==> config.mk <==
export PLATFORM = ihp-sg13g2
export DESIGN_NAME = rob_multi_commit_flat
export DESIGN_NICKNAME = d
export VERILOG_FILES = /design/src/rtl/rob_multi_commit_if.sv /design/src/rtl/rob_multi_commit.sv /design/src/flat_wrapper.sv
export SDC_FILE = /design/constraint.sdc
export NUM_CORES = 2
export LEC_CHECK = 0
export ABC_AREA = 1
export BUFFER_PORTS_ARGS = -buffer_cell sg13g2_buf_2
export CAP_MARGIN = 5
export CORE_UTILIZATION = 55
export CTS_CLUSTER_SIZE = 7
export DETAILED_ROUTE_END_ITERATION = 10
export PLACE_DENSITY = 0.74
export SLEW_MARGIN = 20
export SYNTH_ARGS = -nofsm -noshare
export SYNTH_HDL_FRONTEND = slang
export SYNTH_SLANG_ARGS = --single-unit
==> constraint.sdc <==
create_clock -name clk -period 2.9 [get_ports clk]
set_input_delay 0.58 -clock clk [delete_from_list [all_inputs] [get_ports clk]]
set_output_delay 0.58 -clock clk [all_outputs]
set_load 0.03 [all_outputs]
==> src/rtl/rob_multi_commit_if.sv <==
// rtl/rob_multi_commit_if.sv - reorder buffer bus: dispatch, writeback, operand query, commit, store, predictor, redirect
interface rob_multi_commit_if #(
  parameter int ID_W   = 4,
  parameter int DATA_W = 32,
  parameter int ADDR_W = 32,
  parameter int NUM_WB = 2
);
  logic                     alloc_valid;
  logic                     alloc_ready;
  logic [ID_W-1:0]          alloc_id;
  logic [ADDR_W-1:0]        alloc_pc;
  logic [4:0]               alloc_rd;
  logic [1:0]               alloc_kind;
  logic                     alloc_pred_taken;
  logic [NUM_WB-1:0]        wb_valid;
  logic [NUM_WB*ID_W-1:0]   wb_id;
  logic [NUM_WB*DATA_W-1:0] wb_value;
  logic [NUM_WB-1:0]        wb_taken;
  logic [NUM_WB*ADDR_W-1:0] wb_target;
  logic                     qj_dep;
  logic                     qk_dep;
  logic [ID_W-1:0]          qj_id;
  logic [ID_W-1:0]          qk_id;
  logic                     qj_ready;
  logic                     qk_ready;
  logic [DATA_W-1:0]        qj_value;
  logic [DATA_W-1:0]        qk_value;
  logic [1:0]               commit_valid;
  logic [9:0]               commit_rd;
  logic [2*DATA_W-1:0]      commit_value;
  logic [2*ID_W-1:0]        commit_id;
  logic                     store_commit_valid;
  logic [ID_W-1:0]          store_commit_id;
  logic                     store_commit_ack;
  logic                     bp_update_valid;
  logic [ADDR_W-1:0]        bp_update_pc;
  logic                     bp_update_taken;
  logic                     flush;
  logic [ADDR_W-1:0]        redirect_pc;
  logic [ID_W:0]            count;
  logic                     empty;

  modport master (
    output alloc_valid, alloc_pc, alloc_rd, alloc_kind, alloc_pred_taken,
    output wb_valid, wb_id, wb_value, wb_taken, wb_target,
    output qj_dep, qk_dep, qj_id, qk_id, store_commit_ack,
    input  alloc_ready, alloc_id, qj_ready, qk_ready, qj_value, qk_value,
    input  commit_valid, commit_rd, commit_value, commit_id,
    input  store_commit_valid, store_commit_id,
    input  bp_update_valid, bp_update_pc, bp_update_taken,
    input  flush, redirect_pc, count, empty
  );

  modport slave (
    input  alloc_valid, alloc_pc, alloc_rd, alloc_kind, alloc_pred_taken,
    input  wb_valid, wb_id, wb_value, wb_taken, wb_target,
    input  qj_dep, qk_dep, qj_id, qk_id, store_commit_ack,
    output alloc_ready, alloc_id, qj_ready, qk_ready, qj_value, qk_value,
    output commit_valid, commit_rd, commit_value, commit_id,
    output store_commit_valid, store_commit_id,
    output bp_update_valid, bp_update_pc, bp_update_taken,
    output flush, redirect_pc, count, empty
  );
endinterface

==> src/rtl/rob_multi_commit.sv <==
// rtl/rob_multi_commit.sv - parametrised reorder buffer with dual in-order commit
// Store handshake to the LSB, branch/JALR redirect and writeback-to-dispatch bypass.
module rob_multi_commit #(
  parameter int DEPTH  = 16,
  parameter int ID_W   = 4,
  parameter int DATA_W = 32,
  parameter int ADDR_W = 32,
  parameter int NUM_WB = 2
) (
  input  logic               clk,
  input  logic               rst,
  input  logic               rdy,
  rob_multi_commit_if.slave  bus
);
  localparam logic [1:0] K_REG = 2'd0, K_STORE = 2'd1, K_BR = 2'd2, K_JALR = 2'd3;

  logic [DEPTH-1:0]  ent_valid, ent_ready, ent_pred, ent_taken;
  logic [1:0]        ent_kind   [DEPTH];
  logic [4:0]        ent_rd     [DEPTH];
  logic [ADDR_W-1:0] ent_pc     [DEPTH];
  logic [ADDR_W-1:0] ent_target [DEPTH];
  logic [DATA_W-1:0] ent_value  [DEPTH];

  logic [ID_W-1:0]   head, tail, head1;
  logic [ID_W:0]     cnt;
  logic              flush_q, scv_q, bp_valid_q, bp_taken_q;
  logic [ID_W-1:0]   scid_q;
  logic [ADDR_W-1:0] redirect_q, bp_pc_q;
  logic [1:0]        commit_valid_q;
  logic [9:0]        commit_rd_q;
  logic [2*DATA_W-1:0] commit_value_q;
  logic [2*ID_W-1:0]   commit_id_q;

  logic [ID_W-1:0]   wb_idx [NUM_WB];
  logic [NUM_WB-1:0] wb_hit;
  logic              alloc_ready, alloc_fire;
  logic              head_rdy, mispred0, slot0_commit, store_start, store_retire;
  logic              flush_now, slot1;
  logic [1:0]        kind0, kind1, n_ret;
  logic [ADDR_W-1:0] redirect_next;

  assign head1       = head + ID_W'(1);
  assign alloc_ready = (cnt != (ID_W+1)'(DEPTH)) && !flush_q;
  assign alloc_fire  = bus.alloc_valid && alloc_ready && rdy;

  // Writebacks to empty slots, and all writebacks during the flush cycle, are dropped.
  always_comb begin
    for (int c = 0; c < NUM_WB; c++) begin
      wb_idx[c] = bus.wb_id[c*ID_W +: ID_W];
      wb_hit[c] = bus.wb_valid[c] && !flush_q && ent_valid[wb_idx[c]];
    end
  end

  always_comb begin
    kind0         = ent_kind[head];
    kind1         = ent_kind[head1];
    head_rdy      = ent_valid[head] && ent_ready[head] && !flush_q;
    mispred0      = ent_taken[head] != ent_pred[head];
    slot0_commit  = head_rdy && (kind0 != K_STORE);
    store_start   = head_rdy && (kind0 == K_STORE) && !scv_q;
    store_retire  = scv_q && bus.store_commit_ack && !flush_q;
    flush_now     = slot0_commit && ((kind0 == K_JALR) || ((kind0 == K_BR) && mispred0));
    slot1         = slot0_commit && (kind0 == K_REG) && ent_valid[head1] && ent_ready[head1] &&
                    ((kind1 == K_REG) || ((kind1 == K_BR) && (ent_taken[head1] == ent_pred[head1])));
    n_ret         = 2'(slot0_commit) + 2'(store_retire) + 2'(slot1);
    redirect_next = ((kind0 == K_JALR) || ent_taken[head]) ? ent_target[head] : ent_pc[head] + ADDR_W'(4);
  end

  always_ff @(posedge clk or negedge rst) begin
    if (!rst) begin
      head           <= '0;
      tail           <= '0;
      cnt            <= '0;
      ent_valid      <= '0;
      ent_ready      <= '0;
      scv_q          <= 1'b0;
      scid_q         <= '0;
      commit_valid_q <= '0;
      commit_rd_q    <= '0;
      commit_value_q <= '0;
      commit_id_q    <= '0;
      bp_valid_q     <= 1'b0;
      bp_pc_q        <= '0;
      bp_taken_q     <= 1'b0;
      flush_q        <= 1'b0;
      redirect_q     <= '0;
    end else begin
      commit_valid_q <= '0;
      bp_valid_q     <= 1'b0;
      flush_q        <= 1'b0;
      if (rdy) begin
        if (alloc_fire) begin
          ent_valid[tail] <= 1'b1;
          ent_ready[tail] <= 1'b0;
          tail            <= tail + ID_W'(1);
        end
        for (int c = 0; c < NUM_WB; c++)
          if (wb_hit[c]) ent_ready[wb_idx[c]] <= 1'b1;
        if (slot0_commit || store_retire) ent_valid[head] <= 1'b0;
        if (slot1) ent_valid[head1] <= 1'b0;
        head <= head + ID_W'(n_ret);
        cnt  <= cnt + (ID_W+1)'(alloc_fire) - (ID_W+1)'(n_ret);

        commit_valid_q <= {slot1, slot0_commit};
        if (slot0_commit) begin
          commit_rd_q[4:0]           <= ent_rd[head];
          commit_value_q[DATA_W-1:0] <= ent_value[head];
          commit_id_q[ID_W-1:0]      <= head;
        end
        if (slot1) begin
          commit_rd_q[9:5]                  <= ent_rd[head1];
          commit_value_q[2*DATA_W-1:DATA_W] <= ent_value[head1];
          commit_id_q[2*ID_W-1:ID_W]        <= head1;
        end

        if (store_start) begin
          scv_q  <= 1'b1;
          scid_q <= head;
        end else if (store_retire) begin
          scv_q <= 1'b0;
        end

        if (slot0_commit && kind0 == K_BR) begin
          bp_valid_q <= 1'b1;
          bp_pc_q    <= ent_pc[head];
          bp_taken_q <= ent_taken[head];
        end else if (slot1 && kind1 == K_BR) begin
          bp_valid_q <= 1'b1;
          bp_pc_q    <= ent_pc[head1];
          bp_taken_q <= ent_taken[head1];
        end

        // Everything younger than the redirecting entry is wrong-path, including this cycle's alloc.
        if (flush_now) begin
          ent_valid  <= '0;
          ent_ready  <= '0;
          head       <= '0;
          tail       <= '0;
          cnt        <= '0;
          scv_q      <= 1'b0;
          flush_q    <= 1'b1;
          redirect_q <= redirect_next;
        end
      end
    end
  end

  always_ff @(posedge clk) begin
    if (rdy) begin
      if (alloc_fire) begin
        ent_kind[tail]  <= bus.alloc_kind;
        ent_rd[tail]    <= bus.alloc_rd;
        ent_pc[tail]    <= bus.alloc_pc;
        ent_pred[tail]  <= bus.alloc_pred_taken;
      end
      for (int c = 0; c < NUM_WB; c++) begin
        if (wb_hit[c]) begin
          ent_value[wb_idx[c]]  <= bus.wb_value[c*DATA_W +: DATA_W];
          ent_taken[wb_idx[c]]  <= bus.wb_taken[c];
          ent_target[wb_idx[c]] <= bus.wb_target[c*ADDR_W +: ADDR_W];
        end
      end
    end
  end

  logic              q_dep [2];
  logic [ID_W-1:0]   q_id  [2];
  logic              q_rdy [2];
  logic [DATA_W-1:0] q_val [2];

  assign q_dep[0] = bus.qj_dep;
  assign q_dep[1] = bus.qk_dep;
  assign q_id[0]  = bus.qj_id;
  assign q_id[1]  = bus.qk_id;

  // Same-cycle writeback beats the stored entry; later channels override earlier ones.
  always_comb begin
    for (int p = 0; p < 2; p++) begin
      q_rdy[p] = 1'b1;
      q_val[p] = '0;
      if (q_dep[p]) begin
        q_rdy[p] = ent_valid[q_id[p]] && ent_ready[q_id[p]];
        q_val[p] = ent_value[q_id[p]];
        for (int c = 0; c < NUM_WB; c++) begin
          if (wb_hit[c] && wb_idx[c] == q_id[p]) begin
            q_rdy[p] = 1'b1;
            q_val[p] = bus.wb_value[c*DATA_W +: DATA_W];
          end
        end
      end
    end
  end

  assign bus.qj_ready           = q_rdy[0];
  assign bus.qj_value           = q_val[0];
  assign bus.qk_ready           = q_rdy[1];
  assign bus.qk_value           = q_val[1];
  assign bus.alloc_ready        = alloc_ready;
  assign bus.alloc_id           = tail;
  assign bus.commit_valid       = commit_valid_q;
  assign bus.commit_rd          = commit_rd_q;
  assign bus.commit_value       = commit_value_q;
  assign bus.commit_id          = commit_id_q;
  assign bus.store_commit_valid = scv_q;
  assign bus.store_commit_id    = scid_q;
  assign bus.bp_update_valid    = bp_valid_q;
  assign bus.bp_update_pc       = bp_pc_q;
  assign bus.bp_update_taken    = bp_taken_q;
  assign bus.flush              = flush_q;
  assign bus.redirect_pc        = redirect_q;
  assign bus.count              = cnt;
  assign bus.empty              = (cnt == '0);
endmodule

==> src/flat_wrapper.sv <==
// flat-port wrapper written by rule: the top's interface ports become plain ports
module rob_multi_commit_flat 
#(
  parameter int DEPTH  = 16,
  parameter int ID_W   = 4,
  parameter int DATA_W = 32,
  parameter int ADDR_W = 32,
  parameter int NUM_WB = 2
)
  (clk, rst, rdy, bus_alloc_valid, bus_alloc_pc, bus_alloc_rd, bus_alloc_kind, bus_alloc_pred_taken, bus_wb_valid, bus_wb_id, bus_wb_value, bus_wb_taken, bus_wb_target, bus_qj_dep, bus_qk_dep, bus_qj_id, bus_qk_id, bus_store_commit_ack, bus_alloc_ready, bus_alloc_id, bus_qj_ready, bus_qk_ready, bus_qj_value, bus_qk_value, bus_commit_valid, bus_commit_rd, bus_commit_value, bus_commit_id, bus_store_commit_valid, bus_store_commit_id, bus_bp_update_valid, bus_bp_update_pc, bus_bp_update_taken, bus_flush, bus_redirect_pc, bus_count, bus_empty);
  rob_multi_commit_if #(.ID_W(ID_W), .DATA_W(DATA_W), .ADDR_W(ADDR_W), .NUM_WB(NUM_WB)) bus_i ();
  input  logic clk;
  input  logic rst;
  input  logic rdy;
  input wire logic [$bits(bus_i.alloc_valid)-1:0] bus_alloc_valid;
  input wire logic [$bits(bus_i.alloc_pc)-1:0] bus_alloc_pc;
  input wire logic [$bits(bus_i.alloc_rd)-1:0] bus_alloc_rd;
  input wire logic [$bits(bus_i.alloc_kind)-1:0] bus_alloc_kind;
  input wire logic [$bits(bus_i.alloc_pred_taken)-1:0] bus_alloc_pred_taken;
  input wire logic [$bits(bus_i.wb_valid)-1:0] bus_wb_valid;
  input wire logic [$bits(bus_i.wb_id)-1:0] bus_wb_id;
  input wire logic [$bits(bus_i.wb_value)-1:0] bus_wb_value;
  input wire logic [$bits(bus_i.wb_taken)-1:0] bus_wb_taken;
  input wire logic [$bits(bus_i.wb_target)-1:0] bus_wb_target;
  input wire logic [$bits(bus_i.qj_dep)-1:0] bus_qj_dep;
  input wire logic [$bits(bus_i.qk_dep)-1:0] bus_qk_dep;
  input wire logic [$bits(bus_i.qj_id)-1:0] bus_qj_id;
  input wire logic [$bits(bus_i.qk_id)-1:0] bus_qk_id;
  input wire logic [$bits(bus_i.store_commit_ack)-1:0] bus_store_commit_ack;
  output wire logic [$bits(bus_i.alloc_ready)-1:0] bus_alloc_ready;
  output wire logic [$bits(bus_i.alloc_id)-1:0] bus_alloc_id;
  output wire logic [$bits(bus_i.qj_ready)-1:0] bus_qj_ready;
  output wire logic [$bits(bus_i.qk_ready)-1:0] bus_qk_ready;
  output wire logic [$bits(bus_i.qj_value)-1:0] bus_qj_value;
  output wire logic [$bits(bus_i.qk_value)-1:0] bus_qk_value;
  output wire logic [$bits(bus_i.commit_valid)-1:0] bus_commit_valid;
  output wire logic [$bits(bus_i.commit_rd)-1:0] bus_commit_rd;
  output wire logic [$bits(bus_i.commit_value)-1:0] bus_commit_value;
  output wire logic [$bits(bus_i.commit_id)-1:0] bus_commit_id;
  output wire logic [$bits(bus_i.store_commit_valid)-1:0] bus_store_commit_valid;
  output wire logic [$bits(bus_i.store_commit_id)-1:0] bus_store_commit_id;
  output wire logic [$bits(bus_i.bp_update_valid)-1:0] bus_bp_update_valid;
  output wire logic [$bits(bus_i.bp_update_pc)-1:0] bus_bp_update_pc;
  output wire logic [$bits(bus_i.bp_update_taken)-1:0] bus_bp_update_taken;
  output wire logic [$bits(bus_i.flush)-1:0] bus_flush;
  output wire logic [$bits(bus_i.redirect_pc)-1:0] bus_redirect_pc;
  output wire logic [$bits(bus_i.count)-1:0] bus_count;
  output wire logic [$bits(bus_i.empty)-1:0] bus_empty;
  assign bus_i.alloc_valid = bus_alloc_valid;
  assign bus_i.alloc_pc = bus_alloc_pc;
  assign bus_i.alloc_rd = bus_alloc_rd;
  assign bus_i.alloc_kind = bus_alloc_kind;
  assign bus_i.alloc_pred_taken = bus_alloc_pred_taken;
  assign bus_i.wb_valid = bus_wb_valid;
  assign bus_i.wb_id = bus_wb_id;
  assign bus_i.wb_value = bus_wb_value;
  assign bus_i.wb_taken = bus_wb_taken;
  assign bus_i.wb_target = bus_wb_target;
  assign bus_i.qj_dep = bus_qj_dep;
  assign bus_i.qk_dep = bus_qk_dep;
  assign bus_i.qj_id = bus_qj_id;
  assign bus_i.qk_id = bus_qk_id;
  assign bus_i.store_commit_ack = bus_store_commit_ack;
  assign bus_alloc_ready = bus_i.alloc_ready;
  assign bus_alloc_id = bus_i.alloc_id;
  assign bus_qj_ready = bus_i.qj_ready;
  assign bus_qk_ready = bus_i.qk_ready;
  assign bus_qj_value = bus_i.qj_value;
  assign bus_qk_value = bus_i.qk_value;
  assign bus_commit_valid = bus_i.commit_valid;
  assign bus_commit_rd = bus_i.commit_rd;
  assign bus_commit_value = bus_i.commit_value;
  assign bus_commit_id = bus_i.commit_id;
  assign bus_store_commit_valid = bus_i.store_commit_valid;
  assign bus_store_commit_id = bus_i.store_commit_id;
  assign bus_bp_update_valid = bus_i.bp_update_valid;
  assign bus_bp_update_pc = bus_i.bp_update_pc;
  assign bus_bp_update_taken = bus_i.bp_update_taken;
  assign bus_flush = bus_i.flush;
  assign bus_redirect_pc = bus_i.redirect_pc;
  assign bus_count = bus_i.count;
  assign bus_empty = bus_i.empty;
  rob_multi_commit #(.DEPTH(DEPTH), .ID_W(ID_W), .DATA_W(DATA_W), .ADDR_W(ADDR_W), .NUM_WB(NUM_WB)) u_core (.clk(clk), .rst(rst), .rdy(rdy), .bus(bus_i));
endmodule
==> results.sh <==
export IMPL_cp_common_cell="nor3_2"
export IMPL_timing_final_ws_setup_ns=-0.4989
export IMPL_fp_dieArea_um2=418900
export IMPL_avgViaCountPerCell=7.289
export IMPL_relSlewSlack_pct=72.29
export IMPL_root_buffer="buf_16"
export IMPL_worstSetupEndpointType="flip-flop"
export IMPL_area_growth_syn_to_layout_pct=22.68
export IMPL_sw_ratio_pct=33.65
export IMPL_peak_vdd_ir_mv=23.61
export IMPL_initial_antenna_violation_count=27
export IMPL_postSynthCellCount=14880
export IMPL_drtAntennaViolNets=0
export IMPL_timing_rr_start="u_core.head[1]$_DFFE_PN0P_"
export IMPL_crit_fanout=8
export IMPL_criticalPathCategory="flip-flop to flip-flop"
export IMPL_post_cts_hold_buffer_count=0
export IMPL_synth_commonest_cells="o21ai_1 (3818), dfrbpq_1 (1881), buf_1 (1773)"
export IMPL_hold_path_startpoint="u_core.bus.store_commit_id[0]$_DFFE_PN0P_"
export IMPL_postPlaceCellArea_um2=232100
export IMPL_post_route_utilization_pct=67.95
export IMPL_timing_hold_violations_final=0
export IMPL_start_util_pct=55.39
export IMPL_ratio_of_cells_with_drive_above_1_in_the_final_layout_pct=10.62
export IMPL_detailed_place_hpwl_um=591000
export IMPL_ys_seq_elements=1881
export IMPL_grt_max_degree=17
export IMPL_dieWidth_um=647.2
export IMPL_globalRouteOverflowTotal=0
export IMPL_drv_fanout=1
export IMPL_power_switching_uw=41120
export IMPL_cell_type_contributing_the_most_total_cell_area_after_synthesis="dfrbpq_1"
export IMPL_fin_total_pwr_uw=122200
export IMPL_post_synth_top_count_cell="o21ai_1"
export IMPL_fin_nets=18440
export IMPL_vias=133400
export IMPL_drtIter0Drc=17690
export IMPL_core_area_um2=372200
export IMPL_outcome="finished with violations"
export IMPL_detailedRoute_firstPassIterationCount=6
export IMPL_design_area_um2=252900
export IMPL_fmaxAchievable_mhz=294.2
export IMPL_cp_required_ns=3.26
export IMPL_post_synth_instance_area_um2=206100
export IMPL_maxCapViolations=0
export IMPL_power_internal_uw=81060
export IMPL_critical_path_slowest_cell="nand4_1"
export IMPL_combinational_cell_fraction_of_total_power_pct=32.4
export IMPL_critical_path_source="u_core.head[1]$_DFFE_PN0P_"
export IMPL_rr_worst_depth=30
export IMPL_floorplan_rows=161
export IMPL_num_tap_cells=0
export IMPL_holdCritPathClass="flip-flop to flip-flop"
export IMPL_grt_pass1_vias=119000
export IMPL_worst_r2r_endpoint="u_core.bus.redirect_pc[29]$_DFFE_PN0P_"
export IMPL_reg2reg_slack_ns=-0.50
export IMPL_grt_setup_unrepaired="yes"
export IMPL_crit_path_start_kind="flip-flop"
export IMPL_layout_area_seq_um2=92180
export IMPL_routed_wl_metal4_um=118400
export IMPL_power_clock_fraction_pct=23.6
export IMPL_tritoncts_num_sinks=1881
export IMPL_failed_checks="max-fanout violations, negative setup slack"
export IMPL_post_route_drc_count=0
export IMPL_number_of_buffers_inserted_during_clock_tree_synthesis=350
export IMPL_multi_input_comb_area_um2=91500
export IMPL_port_buffers=427
export IMPL_timing_critical_path_arrival_ns=3.76
export IMPL_globalRouteTotalUtil_pct=22.11
export IMPL_synth_top_cell_area_share_pct=44.71
export IMPL_clock_tree_htree_level_count=6
export IMPL_wirelength_um=757600
export IMPL_finalCritPeriodShare_pct=117.2
export IMPL_metal3_wirelength_um=341900
export IMPL_yosysWarningCount=1
export IMPL_endpoint="u_core.bus.redirect_pc[29]$_DFFE_PN0P_"
export IMPL_chipHeight_um=647.2
export IMPL_power_per_cell_area_nw_per_um2=483.2
export IMPL_power_leakage_uw=9.171
export IMPL_synth_seq_area_share_pct=44.71
export IMPL_seqPwrFrac_pct=43.9
export IMPL_cts_tree="done"
export IMPL_path_clk_slew_ns=0.02
export IMPL_gpl_final_weighted_congestion=0.6427
export IMPL_synth_top_cells_by_area="dfrbpq_1 (45%), o21ai_1 (17%), buf_1 (6.2%)"
export IMPL_cts_max_path_buffers=4
export IMPL_nFillCells=18320
export IMPL_route_layer_metal2_wl_um=280400
export IMPL_io_pins=428
export IMPL_timing_final_setup_violations=19
export IMPL_drt_wirelength_per_cell_um=41.39
export IMPL_final_max_slew_violation_count=0
export IMPL_fin_crit_ns=3.399
export IMPL_clkLatencyLatePin_ns=0.49
export IMPL_syn_area_per_cell_um2=13.86
export IMPL_synth_distinct_cells=40
export IMPL_timing_worst_slew_pin_value_ns=0.6949
export IMPL_timing_clock_skew_ns=0.01889
export IMPL_delay_of_the_slowest_cell_on_the_worst_path_ns=0.25
export IMPL_grt_pass1_wl_um=1037000
export IMPL_postSynth_topFlopCell="dfrbpq_1"
stage by stage:
step,hold slack (ns),std cells,setup TNS [ns],setup WS (ns)
floorplan,0.2679,16560,0,0.1099
detailed placement,0.2826,17780,-22.37,-0.3797
global route,0.1037,18310,-16.61,-0.6883
finish,0.2941,18310,-5.022,-0.4989
CTS,0.1182,18200,-2.994,-0.3405
global placement,0.2782,17780,-7.013,-0.3150
cells by family (layout without fill, tap and decap cells):
logic type,count (synthesis),count (layout),share of synthesized area (%)
compound gates,6711,6711,31.94
xor+xnor,30,30,0.2113
buf+inv,3224,4955,11.12
flops,1881,1881,44.71
mux,21,21,0.1849
other cells,1,1698,0.003522
simple gates,3009,3009,11.83
worst min path at each step:
| stage | to | slack, ns | depth (start not counted) |
|---|---|---|---|
| floorplan | u_core.ent_pc[1][25]$_DFFE_PP_ | 0.27 | 2 |
| finish | u_core.bus.store_commit_id[0]$_DFFE_PN0P_ | 0.29 | 2 |
| detailed placement | u_core.bus.store_commit_id[0]$_DFFE_PN0P_ | 0.28 | 2 |
| global placement | u_core.bus.commit_value[42]$_DFFE_PN0P_ | 0.28 | 2 |
| CTS | u_core.ent_rd[0][4]$_DFFE_PP_ | 0.12 | 3 |
| global route | u_core.ent_rd[0][4]$_DFFE_PP_ | 0.10 | 3 |
routing by layer:
metal   track usage, %  vias up  share of wire (%)
Metal5           1.117        -                2.2
Metal4           5.317     1206                 16
Metal3           37.01    12280                 45
Metal2           45.97    61280                 37
Metal1               -    58650                  -
final cells by class:
| type | count | share of cell area [%] |
|---|---|---|
| tie | 1680 | 4.822 |
| sequential | 1881 | 36.45 |
| multi-input combinational | 9771 | 36.18 |
| clock buffer | 389 | 6.978 |
| clock inverter | 1 | 0.002870 |
| timing repair buffer | 3392 | 12.95 |
| inverter | 1173 | 2.572 |
| antenna | 18 | 0.03875 |
worst max-delay path, delay by kind of cell (launching register included):
family        cells  cell delay, ns
simple gates     22            2.20
flops             1            0.21
buf+inv           8            0.85
power groups by stage:
stage | Sequential [µW] | Combinational (µW) | Clock, µW
6_report | 53700 | 39600 | 28900
5_1_grt | 54100 | 42000 | 29500
4_1_cts | 53300 | 37300 | 28500
3_5_place_dp | 53400 | 36600 | 0
3_3_place_gp | 53400 | 36000 | 0
2_1_floorplan | 51100 | 22100 | 0
flip-flops by register name, summed over array words and instances, names as in the netlist:
| name | flops |
|---|---|
| u_core.bus.alloc_id | 4 |
| u_core.bus.bp_update_pc | 32 |
| u_core.bus.bp_update_taken | 1 |
| u_core.bus.bp_update_valid | 1 |
| u_core.bus.commit_id | 8 |
| u_core.bus.commit_rd | 10 |
| u_core.bus.commit_valid | 2 |
| u_core.bus.commit_value | 64 |
| u_core.bus.count | 5 |
| u_core.bus.flush | 1 |
| u_core.bus.redirect_pc | 32 |
| u_core.bus.store_commit_id | 4 |
| u_core.bus.store_commit_valid | 1 |
| u_core.ent_kind | 32 |
| u_core.ent_pc | 512 |
| u_core.ent_pred | 16 |
| u_core.ent_rd | 80 |
| u_core.ent_ready | 16 |
| u_core.ent_taken | 16 |
| u_core.ent_target | 512 |
| u_core.ent_valid | 16 |
| u_core.ent_value | 512 |
| u_core.head | 4 |
placed cells by master (no fill, tap or decap), types with 223 or more instances in the layout:
master    instances
o21ai_1        3818
buf_1          2008
dfrbpq_1       1862
tiehi          1680
nand2_1        1582
inv_1          1153
a21oi_1        1133
a22oi_1        1101
buf_2           898
nand3_1         722
buf_16          416
a221oi_1        366
a21o_1          271
nor2_1          257
buf_8           236
buf_4           223
timing repair:
item / CTS / global route
pin swaps: 22 / 84
resized for setup: 101 / 278
endpoints found under the setup margin: 172 / 192
setup buffers: 33 / 111
Power figures use the tool's default switching activity.
